File: src/rtl/cache_arbiter_pkg.sv
// Shared types for the I/D cache to physical-memory arbiter.
package cache_arbiter_pkg;

  typedef enum logic [1:0] {
    arb_idle   = 2'b00,
    arb_icache = 2'b01,
    arb_dcache = 2'b10,
    arb_done   = 2'b11
  } arbiter_states;

  // Encoding of the last_served flag used by round-robin tie breaking.
  localparam logic REQ_I = 1'b0;
  localparam logic REQ_D = 1'b1;

endpackage

File: src/rtl/cache_arbiter.sv
// Shares the physical-memory line port between I-cache and D-cache.
// Define CACHE_ARBITER_RR_EN for round-robin ties; default build lets the D-cache win ties.
module cache_arbiter
  import cache_arbiter_pkg::*;
#(
  parameter int unsigned LINE_W = 256,
  parameter int unsigned ADDR_W = 32
) (
  input  logic              clk,
  input  logic              rst,
  input  logic              i_read,
  input  logic [ADDR_W-1:0] i_address,
  output logic [LINE_W-1:0] i_rdata,
  output logic              i_resp,
  input  logic              d_read,
  input  logic              d_write,
  input  logic [ADDR_W-1:0] d_address,
  input  logic [LINE_W-1:0] d_wdata,
  output logic [LINE_W-1:0] d_rdata,
  output logic              d_resp,
  output logic              pmem_read,
  output logic              pmem_write,
  output logic [ADDR_W-1:0] pmem_address,
  output logic [LINE_W-1:0] pmem_wdata,
  input  logic [LINE_W-1:0] pmem_rdata,
  input  logic              pmem_resp
);

  arbiter_states r_state;
  arbiter_states w_state_next;

  logic w_i_req;
  logic w_d_req;
  logic w_tie_d;

  assign w_i_req = i_read;
  assign w_d_req = d_read | d_write;

`ifdef CACHE_ARBITER_RR_EN
  logic r_last_served;
  logic w_resp_i;
  logic w_resp_d;

  assign w_resp_i = (r_state == arb_icache) && pmem_resp;
  assign w_resp_d = (r_state == arb_dcache) && pmem_resp;

  always_ff @(posedge clk) begin
    if (rst) begin
      r_last_served <= REQ_I;
    end else if (w_resp_i) begin
      r_last_served <= REQ_I;
    end else if (w_resp_d) begin
      r_last_served <= REQ_D;
    end
  end

  // The requester that was not served last wins a tie.
  assign w_tie_d = (r_last_served == REQ_I);
`else
  assign w_tie_d = 1'b1;
`endif

  always_ff @(posedge clk) begin
    if (rst) begin
      r_state <= arb_idle;
    end else begin
      r_state <= w_state_next;
    end
  end

  always_comb begin
    w_state_next = r_state;
    unique case (r_state)
      arb_idle: begin
        if (w_i_req && w_d_req) begin
          w_state_next = w_tie_d ? arb_dcache : arb_icache;
        end else if (w_i_req) begin
          w_state_next = arb_icache;
        end else if (w_d_req) begin
          w_state_next = arb_dcache;
        end
      end
      arb_icache: begin
        if (pmem_resp) w_state_next = arb_done;
      end
      arb_dcache: begin
        if (pmem_resp) w_state_next = arb_done;
      end
      // One dead cycle lets the served requester drop its request before idle re-samples it.
      arb_done: w_state_next = arb_idle;
      default:  w_state_next = arb_idle;
    endcase
  end

  always_comb begin
    pmem_read    = 1'b0;
    pmem_write   = 1'b0;
    pmem_address = '0;
    pmem_wdata   = '0;
    i_resp       = 1'b0;
    i_rdata      = '0;
    d_resp       = 1'b0;
    d_rdata      = '0;
    unique case (r_state)
      arb_icache: begin
        pmem_read    = 1'b1;
        pmem_address = i_address;
        if (pmem_resp) begin
          i_resp  = 1'b1;
          i_rdata = pmem_rdata;
        end
      end
      arb_dcache: begin
        // A write wins if both strobes are (illegally) raised together.
        pmem_write   = d_write;
        pmem_read    = d_read & ~d_write;
        pmem_address = d_address;
        pmem_wdata   = d_wdata;
        if (pmem_resp) begin
          d_resp  = 1'b1;
          d_rdata = pmem_rdata;
        end
      end
      default: ;
    endcase
  end

endmodule

File: config.mk
export PLATFORM = asap7
export DESIGN_NAME = cache_arbiter
export DESIGN_NICKNAME = d
export VERILOG_FILES = /design/src/rtl/cache_arbiter_pkg.sv /design/src/rtl/cache_arbiter.sv
export SDC_FILE = /design/constraint.sdc
export NUM_CORES = 1
export LEC_CHECK = 0
export BUFFER_PORTS_ARGS = -buffer_cell BUFx2_ASAP7_75t_R
export CORE_AREA = 1 1 46.6 46.8
export CORNER = TC
export DETAILED_ROUTE_END_ITERATION = 10
export DIE_AREA = 0 0 47.6 47.8
export PLACE_DENSITY = 0.31
export SYNTH_ARGS = -nofsm -noshare
export SYNTH_HDL_FRONTEND = slang
export SYNTH_SLANG_ARGS = --single-unit
File: constraint.sdc
# times in ps, capacitances in fF
create_clock -name clk -period 263 [get_ports clk]
set_input_delay 13.15 -clock clk [delete_from_list [all_inputs] [get_ports clk]]
set_output_delay 13.15 -clock clk [all_outputs]
set_load 1 [all_outputs]
# Word level (Yosys, flattened, before mapping)
# Cells that the tools add are included.
classes:
  eq_ne: 5
  muxes: 15
  bitwise: 3
  n_reduce_logical: 4
op_table:
  columns: ["cell", "count"]
  rows:
  - ["2-to-1 mux 256 bit", 4]
  - ["case mux 32 bit (2 select lines)", 1]
  - ["2-to-1 mux 2 bit", 4]
  - ["case mux 2 bit (3 select lines)", 1]
  - ["equality test 2 bit, second input constant", 2]
  - ["2-to-1 mux 1 bit", 4]
  - ["!= test 4 bit, second input constant", 1]
  - ["equality test 2 x 1 -> 1 bit, second input constant", 1]
  - ["logical NOT 2 bit", 1]
  - ["!= test 2 x 1 -> 1 bit, second input constant", 1]
  - ["case mux 1 bit (2 select lines)", 1]
  - ["AND reduction 2 bit", 1]
  - ["OR reduction 2 bit", 1]
  - ["bitwise AND 1 bit", 1]
  - ["logical AND 1 bit", 1]
  - ["inverter 1 bit", 1]
  - ["bitwise OR 1 bit", 1]
totals:
  reg_bits: 2
  in_bits: 582
  out_inout_bits: 804
  word_cells: 28

# Depth between registers and ports, before layout
# Gate-level depths: netlist of run 1.
logic_depth:
  ltp_word: 5
  mapped_depth: 6
  ltp_nobuf: 3

# Worst setup path before layout of run 1
# No wires, ideal clock.
synth_path:
  kind: "reg-to-output"
  from: "register r_state[1]"
  to: "output d_rdata[226]"
  t_arrival_ps: 193.9
  t_required_ps: 249.8
  slack_ps: 56.0
  stages_incl_launch_ff: 6
  path_buffers: 2
  path_cell_list: "DFFHQNx1 -> INVx2 -> AND3x4 -> BUFx4f -> BUFx4f -> AND2x2"
synth_between:
  elab_chain_cells: 2
synth_rtl:
  columns: ["element", "line_no", "rtl"]
  rows:
  - ["start: declaration", "cache_arbiter.sv:29", "arbiter_states r_state;"]
  - ["start signal: assignment", "cache_arbiter.sv:65", "r_state <= arb_idle;"]
  - ["start signal: assignment", "cache_arbiter.sv:67", "r_state <= w_state_next;"]
  - ["equality test 2 bit", "cache_arbiter.sv:104", "unique case (r_state)"]
  - ["2-to-1 mux 256 bit", "cache_arbiter.sv:104", null]
  - ["end: declaration", "cache_arbiter.sv:19", "output logic [LINE_W-1:0] d_rdata,"]
# Every way passes these cells.

# Final worst setup path of run 1
layout_path:
  from: "register r_state[1]"
  to: "output pmem_wdata[169]"
layout_between:
  elab_chain_cells: 2
layout_rtl:
  columns: ["element", "line_no", "rtl"]
  rows:
  - ["equality test 2 bit", "cache_arbiter.sv:104", null]
  - ["2-to-1 mux 256 bit", "cache_arbiter.sv:104", null]
  - ["end: declaration", "cache_arbiter.sv:24", "output logic [LINE_W-1:0] pmem_wdata,"]
# Every way passes these cells.

==> reports/results.ini, run 1 <==
[status]
outcome = complete, but fails checks
violations = setup timing

[route]
via_per_inst = 6.37
wl_per_cell_um = 6.72
drc = 0
vias = 17400
ant_nets = 0
wl_um = 18400
dr.first_iter.drc_count = 211
drtPass1Iterations = 4

[sta]
finalWorstSetupSlack_ps = -42.1
period_needed_ps = 305
worst_pin_slew_ps = 119
slew_violations = 0
finalSetupViolCount = 768
clock_skew_ps = 0.521
rsz0062_at_grt = true
post-route-period-util = 1.16
maxSlewHeadroom = 0.629
maxClockFrequency_mhz = 3280
finalHoldViolations = 0

[floorplan]
die_area_um2 = 2280
die_w_um = 47.6
initial_core_util = 0.0419
core_um2 = 2080
rows = 169
io_pins = 1386
dieHeight_um = 47.8

[finish]
syn2layout_area_growth_pct = 148
final_nets = 2892
largest_reg_flops = 2
regMostFlops = r_state
final-instance-count-excl-fill = 2732
diodes = 0
drive_above_1_share = 0.887
reg_top3 = r_state: 2 flops

[critical_path]
ff2ff_path_depth = 5
crit_type = flip-flop to primary output
end_kind = primary output
crit_path_max_fanout = 48
reg2reg_to = r_state[0]$_SDFFE_PP0P_
critPathArrivalTime_ps = 292
ff2ff_setup_slack_ps = 32
start_kind = flip-flop
timing.rr.start = r_state[1]$_SDFFE_PP0P_
cp_data_required_time_ps = 250

[yosys]
synth_cell_type_count = 19
synth_most_common_cell = AND2x2
synth_ff_type = DFFHQNx1
synth_area_leaders = AND2x2 (50%), AND3x1 (26%), BUFx6f (6.0%), AO22x1 (4.8%), BUFx2 (4.6%)
yosysSeqAreaShare = 0.00670
syn-num-nets = 1519
synth_cells = 937
synth_area_um2 = 87.0
synth_seq_cells = 2
synthTopCellsByCount = AND2x2 (494), AND3x1 (258), BUFx2 (55), BUFx6f (36), AO22x1 (32)
yosysTopAreaCell = AND2x2
yosysWarnings = 1
avgSynthCellArea_um2 = 0.0929
synth_top_area_frac = 0.496
synth_async_sr_flop_share = 0

[power]
p_total_mw = 1.11
power_per_cell_area_nw_per_um2 = 5140
leakagePower_nw = 279
ir_worst_vdd_mv = 2.19

[clock_network]
insertion_delay_ps = 35
cts_hold_buf = 0
htreeDepth = 1
cts_tree = built
clockBufferDepth = 2
cts-root-buf = BUFx16f
numCtsBuffers = 3
clock-sinks = 2
path_clk_slew_ps = 7

[global_routing]
grt-busiest-layer = M3
grtUsagem3 = 0.161
grt_pass1_vias = 15800
grt_util_m4 = 0.0908
grt_max_degree = 61
grt_use_m2 = 0.143
grt.overflow.total = 0
grt_pass1_wl_um = 21100
grt_usage = 0.0905

[hold_path]
hold_start = rst
hold_end = r_state[1]$_SDFFE_PP0P_
hp-class = input port to flip-flop
min_delay_path_depth = 3

[placed_design]
place.port_buffers = 1385
place.gp.congestion = 0.647
place_inst = 2682
dp_hpwl_um = 17100

[run]
maxCapViolCount = 0

## per-stage QoR
| step | hold slack [ps] | util | cell area (µm²) | setup slack (ps) | setup TNS (ps) |
|---|---|---|---|---|---|
| floorplan | 23.3 | - | 87.0 | 56.0 | 0 |
| global placement | 45.2 | 0.0941 | 196 | -18.6 | -794 |
| detailed placement | 45.2 | 0.0941 | 196 | -18.6 | -888 |
| CTS | 3.62 | 0.0993 | 206 | -38.2 | -20616 |
| global route | 6.50 | 0.104 | 216 | -48.3 | -27714 |
| finish | 4.73 | 0.104 | 216 | -42.1 | -18474 |
## worst max path at each step
stage	start	endpoint	slack, ps	cells past startpoint
global placement	r_state[0]$_SDFFE_PP0P_	pmem_wdata[145]	-19	4
CTS	r_state[1]$_SDFFE_PP0P_	i_rdata[117]	-38	6
floorplan	r_state[1]$_SDFFE_PP0P_	d_rdata[226]	56	5
global route	r_state[1]$_SDFFE_PP0P_	i_rdata[14]	-48	6
detailed placement	r_state[0]$_SDFFE_PP0P_	pmem_wdata[145]	-19	4
finish	r_state[1]$_SDFFE_PP0P_	pmem_wdata[169]	-42	6
## cells by family (layout without fill, tap and decap cells)
| logic type | count (synthesis) | in the layout | share of synthesized area |
|---|---|---|---|
| buf+inv | 123 | 1495 | 0.142 |
| flops | 2 | 2 | 0.00670 |
| simple gates | 776 | 776 | 0.797 |
| compound gates | 36 | 36 | 0.0543 |
## power by group
part	internal, mW	total [mW]	switching (mW)
Combinational	0.539	1.00	0.462
Sequential	0.0107	0.0123	0.00158
Clock	0.0820	0.0951	0.0131
## worst max-delay path: stages (launching register included)
cell,delay [ps]
DFFHQNx2,70
INVx6,13
BUFx6f,18
BUFx12f,17
BUFx6f,29
AND3x4,45
BUFx2,20
## cell type report
| class | instances | area (µm²) |
|---|---|---|
| Tap cell | 423 | 12.3 |
| Sequential cell | 2 | 0.627 |
| Timing Repair Buffer | 1487 | 123 |
| Fill cell | 8552 | 1860 |
| Inverter | 4 | 0.277 |
| Clock buffer | 4 | 1.04 |
| Multi-Input combinational cell | 812 | 78.3 |
## per-layer routing
metal  wire (µm)  share of wire
M2          5410           0.29
M3          7380           0.40
M4          3400           0.18
M5          2190           0.12
M6             0              0
M7             3        0.00016
## placed cells by master (no fill, tap or decap), types with 2 or more instances in the layout
master	synthesis	layout
AND2x2	494	457
AND2x4	21	57
AND3x1	258	242
AND3x4	2	17
AO22x1	32	14
AO22x2	0	18
BUFx10	0	2
BUFx12f	2	37
BUFx16f	0	7
BUFx2	55	1279
BUFx24	0	2
BUFx3	22	105
BUFx4	0	3
BUFx4f	4	3
BUFx6f	36	52
INVx1	2	2
## timing repair
action	4_1_cts	5_1_grt
pin swaps	53	49
setup buffers	12	12
gates cloned	10	13
endpoints found under the setup margin	767	796
gates resized for setup	171	149
(Power assumes the default switching activity.)
==> inputs of run 2 (changes only) <==
==> constraint.sdc (replaced) <==
# times in ps, capacitances in fF
create_clock -name clk -period 263 [get_ports clk]
set_input_delay 52.6 -clock clk [delete_from_list [all_inputs] [get_ports clk]]
set_output_delay 52.6 -clock clk [all_outputs]
set_load 1 [all_outputs]
==> run 2 against run 1 <==
Against the previous run:
- the flow still finishes with violations (setup timing)
- worst setup slack worse by 29 ps
- clock-buffer cell count stayed put
- cell count is 0.55% lower
- via count is 0.22% higher
- clock power hardly changed
- largest cell class unchanged
- highest routed layer unchanged
==> reports/results.ini, run 2 (synthesized netlist as in run 1, its figures left out) <==
[placed_design]
pre_cts_ws_ps = -49.7  ; -31.1 ps
dp_hpwl_um = 17200  ; +0.34%
place.gp.congestion = 0.671  ; +3.8%
place.port_buffers = 1385  ; unchanged

[clock_network]
clock-sinks = 2  ; unchanged
cts_tree = built
clockBufferDepth = 2  ; unchanged
cts-root-buf = BUFx16f
htreeDepth = 1  ; unchanged
numCtsBuffers = 3  ; unchanged
path_clk_slew_ps = 7  ; about the same
cts_hold_buf = 0  ; unchanged
insertion_delay_ps = 34  ; about the same

[global_routing]
grt.overflow.total = 0  ; unchanged
grt_pass1_vias = 16000  ; +0.89%
grt_pass1_wl_um = 21000  ; -0.70%
grt_max_degree = 72  ; +18%
grt_usage = 0.0899  ; -0.000647

[critical_path]
timing.rr.start = r_state[0]$_SDFFE_PP0P_
crit_path_max_incr_delay_ps = 51  ; -20 ps
crit_slowest_cell = DFFHQNx1
crit_type = flip-flop to primary output
cp_data_required_time_ps = 210  ; -39 ps
crit_path_max_fanout = 20  ; -58%
critPathArrivalTime_ps = 281  ; -11 ps
path_cells = BUFx3 -> INVx6 -> BUFx3 -> BUFx6f -> BUFx6f -> AND3x1 -> BUFx2
start_kind = flip-flop
crit_start = r_state[1]$_SDFFE_PP0P_
end_kind = primary output

[sta]
slew_violations = 0  ; unchanged
finalSetupViolCount = 804  ; +4.7%
maxSlewHeadroom = 0.748  ; +0.120
finalWorstSetupSlack_ps = -70.8  ; -28.7 ps
maxClockFrequency_mhz = 3000  ; -8.6%
finalHoldViolations = 0  ; unchanged
period_needed_ps = 334  ; +28.7 ps
post-route-period-util = 1.27  ; +0.109
worst_pin_slew_ps = 80.6  ; -38.3 ps
rsz0062_at_grt = true
clock_skew_ps = 0.968  ; +0.447 ps

[status]
outcome = complete, but fails checks
violations = setup timing

[power]
ir_worst_vdd_mv = 3.41  ; +56%
power_per_cell_area_nw_per_um2 = 4920  ; -4.2%
leakagePower_nw = 271  ; -2.9%

[finish]
final_cell_mix = BUFx2 (1,329), AND2x2 (448), AND3x1 (253), AND2x4 (67), BUFx6f (55)
fillers = 8609  ; +0.67%
syn2layout_area_growth_pct = 141
diodes = 0  ; unchanged
largest_reg_flops = 2  ; unchanged
final_util = 0.101  ; -0.00271
regMostFlops = r_state
final_nets = 2877  ; -0.52%
drive_above_1_share = 0.873  ; -0.0138
final_common_cell = BUFx2
reg_top3 = r_state: 2 flops

[floorplan]
io_pins = 1386  ; unchanged
core_um2 = 2080  ; unchanged
die_area_um2 = 2280  ; unchanged
dieHeight_um = 47.8  ; unchanged
initial_core_util = 0.0419  ; unchanged
die_w_um = 47.6  ; unchanged
rows = 169  ; unchanged

[run]
maxCapViolCount = 0  ; unchanged

[route]
via_per_inst = 6.42  ; +0.77%
drc = 0  ; unchanged
wl_per_cell_um = 6.72  ; about the same
vias = 17500  ; +0.22%
ant_nets = 0  ; unchanged
dr.first_iter.drc_count = 268  ; +27%
drtPass1Iterations = 5  ; +1
wl_um = 18300  ; -0.58%

[hold_path]
hp-class = input port to flip-flop
hold_start = rst

run 2: changes by cell type in the layout (fill, tap and decap cells not counted), sizes merged:
cell	before	now
BUF	1491	1476
run 2: worst max-delay path: cells and delay by family, from the launching register on:
kind / cells / cell delay (ps)
buffers and inverters: 6 / 137
DFF: 1 / 51
and+or+nand+nor: 1 / 39
run 2: layout make-up:
type	instances	area, µm²	share of cell area
Sequential cell	2	0.612	0.00292
Multi-Input combinational cell	812	76.8	0.366
Inverter	4	0.277	0.00132
Tap cell	423	12.3	0.0587
Timing Repair Buffer	1472	119	0.566
Clock buffer	4	1.04	0.00493
run 2: through the flow:
stage          cell area, µm²  instances  TNS, ps  power (mW)  hold slack [ps]
2_1_floorplan            87.0        937        0       0.370             62.8
5_1_grt                   210       2717   -53579        1.09             53.8
4_1_cts                   202       2702   -46983        1.02             52.7
3_5_place_dp              196       2694   -22120       0.895             89.4
3_3_place_gp              196       2694   -22738       0.898             88.5
6_report                  210       2717   -43886        1.03             49.5
run 2: power breakdown:
part	internal (mW)	switching, mW
clock network	0.0820	0.0131
registers	0.0106	0.000947
logic	0.484	0.443
total	0.576	0.457
run 2: per-layer routing:
layer | up-vias | routed length, µm | global-route usage
M1 | 5730 | - | -
M5 | 18 | 2020 | 0.0530
M2 | 8844 | 5320 | 0.139
M4 | 916 | 3400 | 0.0917
M7 | - | 3 | 0
M6 | 6 | 16 | 0.000730
M3 | 1939 | 7510 | 0.164
run 2: path summary, 6_finish.rpt:
path	cells after the start	slack, ps	to
max	7	-71	pmem_wdata[224]
min	3	50	r_state[1]$_SDFFE_PP0P_
max reg2reg	4	29	r_state[1]$_SDFFE_PP0P_
min reg2reg	3	92	r_state[1]$_SDFFE_PP0P_
run 2: repair_timing:
item	CTS	global route
setup endpoints to repair	804	804
resized for setup	111	132
setup buffers	4	8
pin swaps	28	7
gates cloned	1	8
==> inputs of run 3 (changes only) <==
--- a/constraint.sdc
+++ b/constraint.sdc
@@ -4,2 +4,2 @@
 set_output_delay 52.6 -clock clk [all_outputs]
-set_load 1 [all_outputs]
+set_load 10 [all_outputs]
==> run 3 against run 2 <==
Against the previous run:
- the flow still finishes with violations (setup timing)
- via count shrank 2.4%
- largest power group unchanged
- sequential power grew 6%
- core utilization grew 1.6 points
- critical endpoint is now i_rdata[133]
- hold slack lost 6.2 ps
- cell count grew 0.77%
- largest cell class unchanged
==> reports/results.ini, run 3 (synthesized netlist as in run 1, its figures left out) <==
[status]
outcome = complete, but fails checks
violations = setup timing

[finish]
final_common_cell = BUFx2
fillers = 8595  ; -0.16%
largest_reg_flops = 2  ; unchanged
regArea_um2 = 0.627  ; +2.4%
syn2layout_area_growth_pct = 180
diodes = 0  ; unchanged
final_nets = 2898  ; +0.73%
final_cell_mix = BUFx2 (1,091), AND2x2 (262), AND2x4 (252), BUFx6f (146), AND3x1 (127)
drive_above_1_share = 0.931  ; +0.0582
multi_input_area_um2 = 91.2  ; +19%
reg_top3 = r_state: 2 flops
regMostFlops = r_state

[floorplan]
initial_core_util = 0.0419  ; unchanged
io_pins = 1386  ; unchanged
die_w_um = 47.6  ; unchanged
rows = 169  ; unchanged
dieHeight_um = 47.8  ; unchanged
die_area_um2 = 2280  ; unchanged
core_um2 = 2080  ; unchanged

[hold_path]
hp-class = input port to flip-flop
min_delay_path_depth = 3  ; unchanged

[critical_path]
worst_path_dominant_cell_family = buffers and inverters
critPathArrivalTime_ps = 299  ; +17 ps
start_kind = flip-flop
critPathBufInv = 5  ; -1
crit_cells = 7  ; unchanged
path_cells = BUFx3 -> AND3x4 -> BUFx12f -> BUFx3 -> BUFx6f -> AND2x2 -> BUFx4f
crit_type = flip-flop to primary output
crit_top_cell = BUFx3
cp_data_required_time_ps = 210  ; about the same
end_kind = primary output
crit_path_max_fanout = 21  ; +5.0%
crit_slowest_cell = DFFHQNx2
ff2ff_path_depth = 4  ; unchanged
crit_path_max_incr_delay_ps = 68  ; +17 ps

[route]
wl_um = 18600  ; +1.9%
dr.first_iter.drc_count = 162  ; -40%
drc = 0  ; unchanged
via_per_inst = 6.22  ; -3.1%
drtPass1Iterations = 4  ; -1
vias = 17000  ; -2.4%
wl_per_cell_um = 6.80  ; +1.1%
ant_nets = 0  ; unchanged

[power]
ir_worst_vdd_mv = 2.32  ; -32%
leakagePower_nw = 356  ; +31%
power_per_cell_area_nw_per_um2 = 7690  ; +56%

[clock_network]
insertion_delay_ps = 34  ; about the same
clockBufferDepth = 2  ; unchanged
numCtsBuffers = 3  ; unchanged
cts-root-buf = BUFx16f
path_clk_slew_ps = 6  ; about the same
clock-sinks = 2  ; unchanged
cts_hold_buf = 0  ; unchanged
cts_tree = built
htreeDepth = 1  ; unchanged

[sta]
rsz0062_at_grt = true
maxClockFrequency_mhz = 2850  ; -4.9%
clock_skew_ps = 0.699  ; -0.270 ps
finalHoldViolations = 0  ; unchanged
finalSetupTns_ps = -58274  ; -14,388 ps
finalSetupViolCount = 804  ; unchanged
maxSlewHeadroom = 0.694  ; -0.0544
post-route-period-util = 1.34  ; +0.0660
slew_violations = 0  ; unchanged
finalWorstSetupSlack_ps = -88.1  ; -17.4 ps
period_needed_ps = 351  ; +17.4 ps
worst_pin_slew_ps = 98.0  ; +17.4 ps

[global_routing]
grt_pass1_vias = 16100  ; +0.99%
grt_usage = 0.0913  ; +0.00145
grt_pass1_wl_um = 21300  ; +1.6%
grt.overflow.total = 0  ; unchanged
grt_max_degree = 71  ; -1.4%

[placed_design]
dp_hpwl_um = 17100  ; -0.50%
place.port_buffers = 1385  ; unchanged
place.gp.congestion = 0.657  ; -2.0%
pre_cts_ws_ps = -68.5  ; -18.9 ps

[run]
maxCapViolCount = 0  ; unchanged

[run 3: cell count changes in the layout (fill, tap and decap cells not counted), moves of 4 or more]
cell,change
AND3x4,+16
BUFx6f,+91
BUFx16f,+4
AND2x4,+185
AO22x1,-5
BUFx3,+60
BUFx2,-238
BUFx12f,+30
AND3x1,-126
BUFx4f,+71
AO22x2,+5
AND3x2,+110
AND2x2,-186
[run 3: routing by layer]
layer  share of wire  vias up  routed length, µm  GRT usage
M2              0.27     8384               5110      0.132
M4              0.22      931               4170      0.115
M7                 0        -                  0          0
M5              0.11       10               2090     0.0547
M1                 -     5772                  -          -
M6                 0        2                  0          0
M3              0.39     1943               7250      0.158
[run 3: layout make-up]
type,count,share of cell area
clock buffer,4,0.00425
tap,423,0.0506
inverter,4,0.00114
timing repair buffer,1493,0.567
multi-input combinational,812,0.374
sequential,2,0.00257
[run 3: worst paths after layout]
kind	from	endpoint	slack, ps
worst min register to register	r_state[0]$_SDFFE_PP0P_	r_state[1]$_SDFFE_PP0P_	118
worst min-delay path	rst	r_state[1]$_SDFFE_PP0P_	43
worst max-delay path	r_state[1]$_SDFFE_PP0P_	i_rdata[133]	-88
worst max register to register	r_state[1]$_SDFFE_PP0P_	r_state[0]$_SDFFE_PP0P_	35
[run 3: worst reg2reg max path, stage delays in order (launching register included)]
cell,delay (ps)
DFFHQNx2,68
INVx6,14
AND3x4,39
BUFx4f,44
OA31x2,51
[run 3: power by group]
group | internal [mW] | switching, mW | total [mW]
clock | 0.0820 | 0.0131 | 0.0951
combinational | 0.624 | 1.14 | 1.77
sequential | 0.0107 | 0.00147 | 0.0122
[run 3: repair_timing]
item	4_1_cts	5_1_grt
setup endpoints to repair	804	804
resized for setup	434	332
hold endpoints to repair	0	0
gates cloned	9	16
setup buffers	11	12
pin swaps	6	5
[run 3: metrics by stage]
step / total power, mW / hold slack, ps / std cells / area, µm² / util
floorplan: 1.10 / 62.8 / 937 / 103 / -
global placement: 1.65 / 82.9 / 2686 / 213 / 0.102
detailed placement: 1.65 / 82.8 / 2686 / 213 / 0.102
CTS: 1.83 / 42.2 / 2710 / 228 / 0.110
global route: 1.94 / 45.8 / 2738 / 244 / 0.117
finish: 1.88 / 43.3 / 2738 / 244 / 0.117
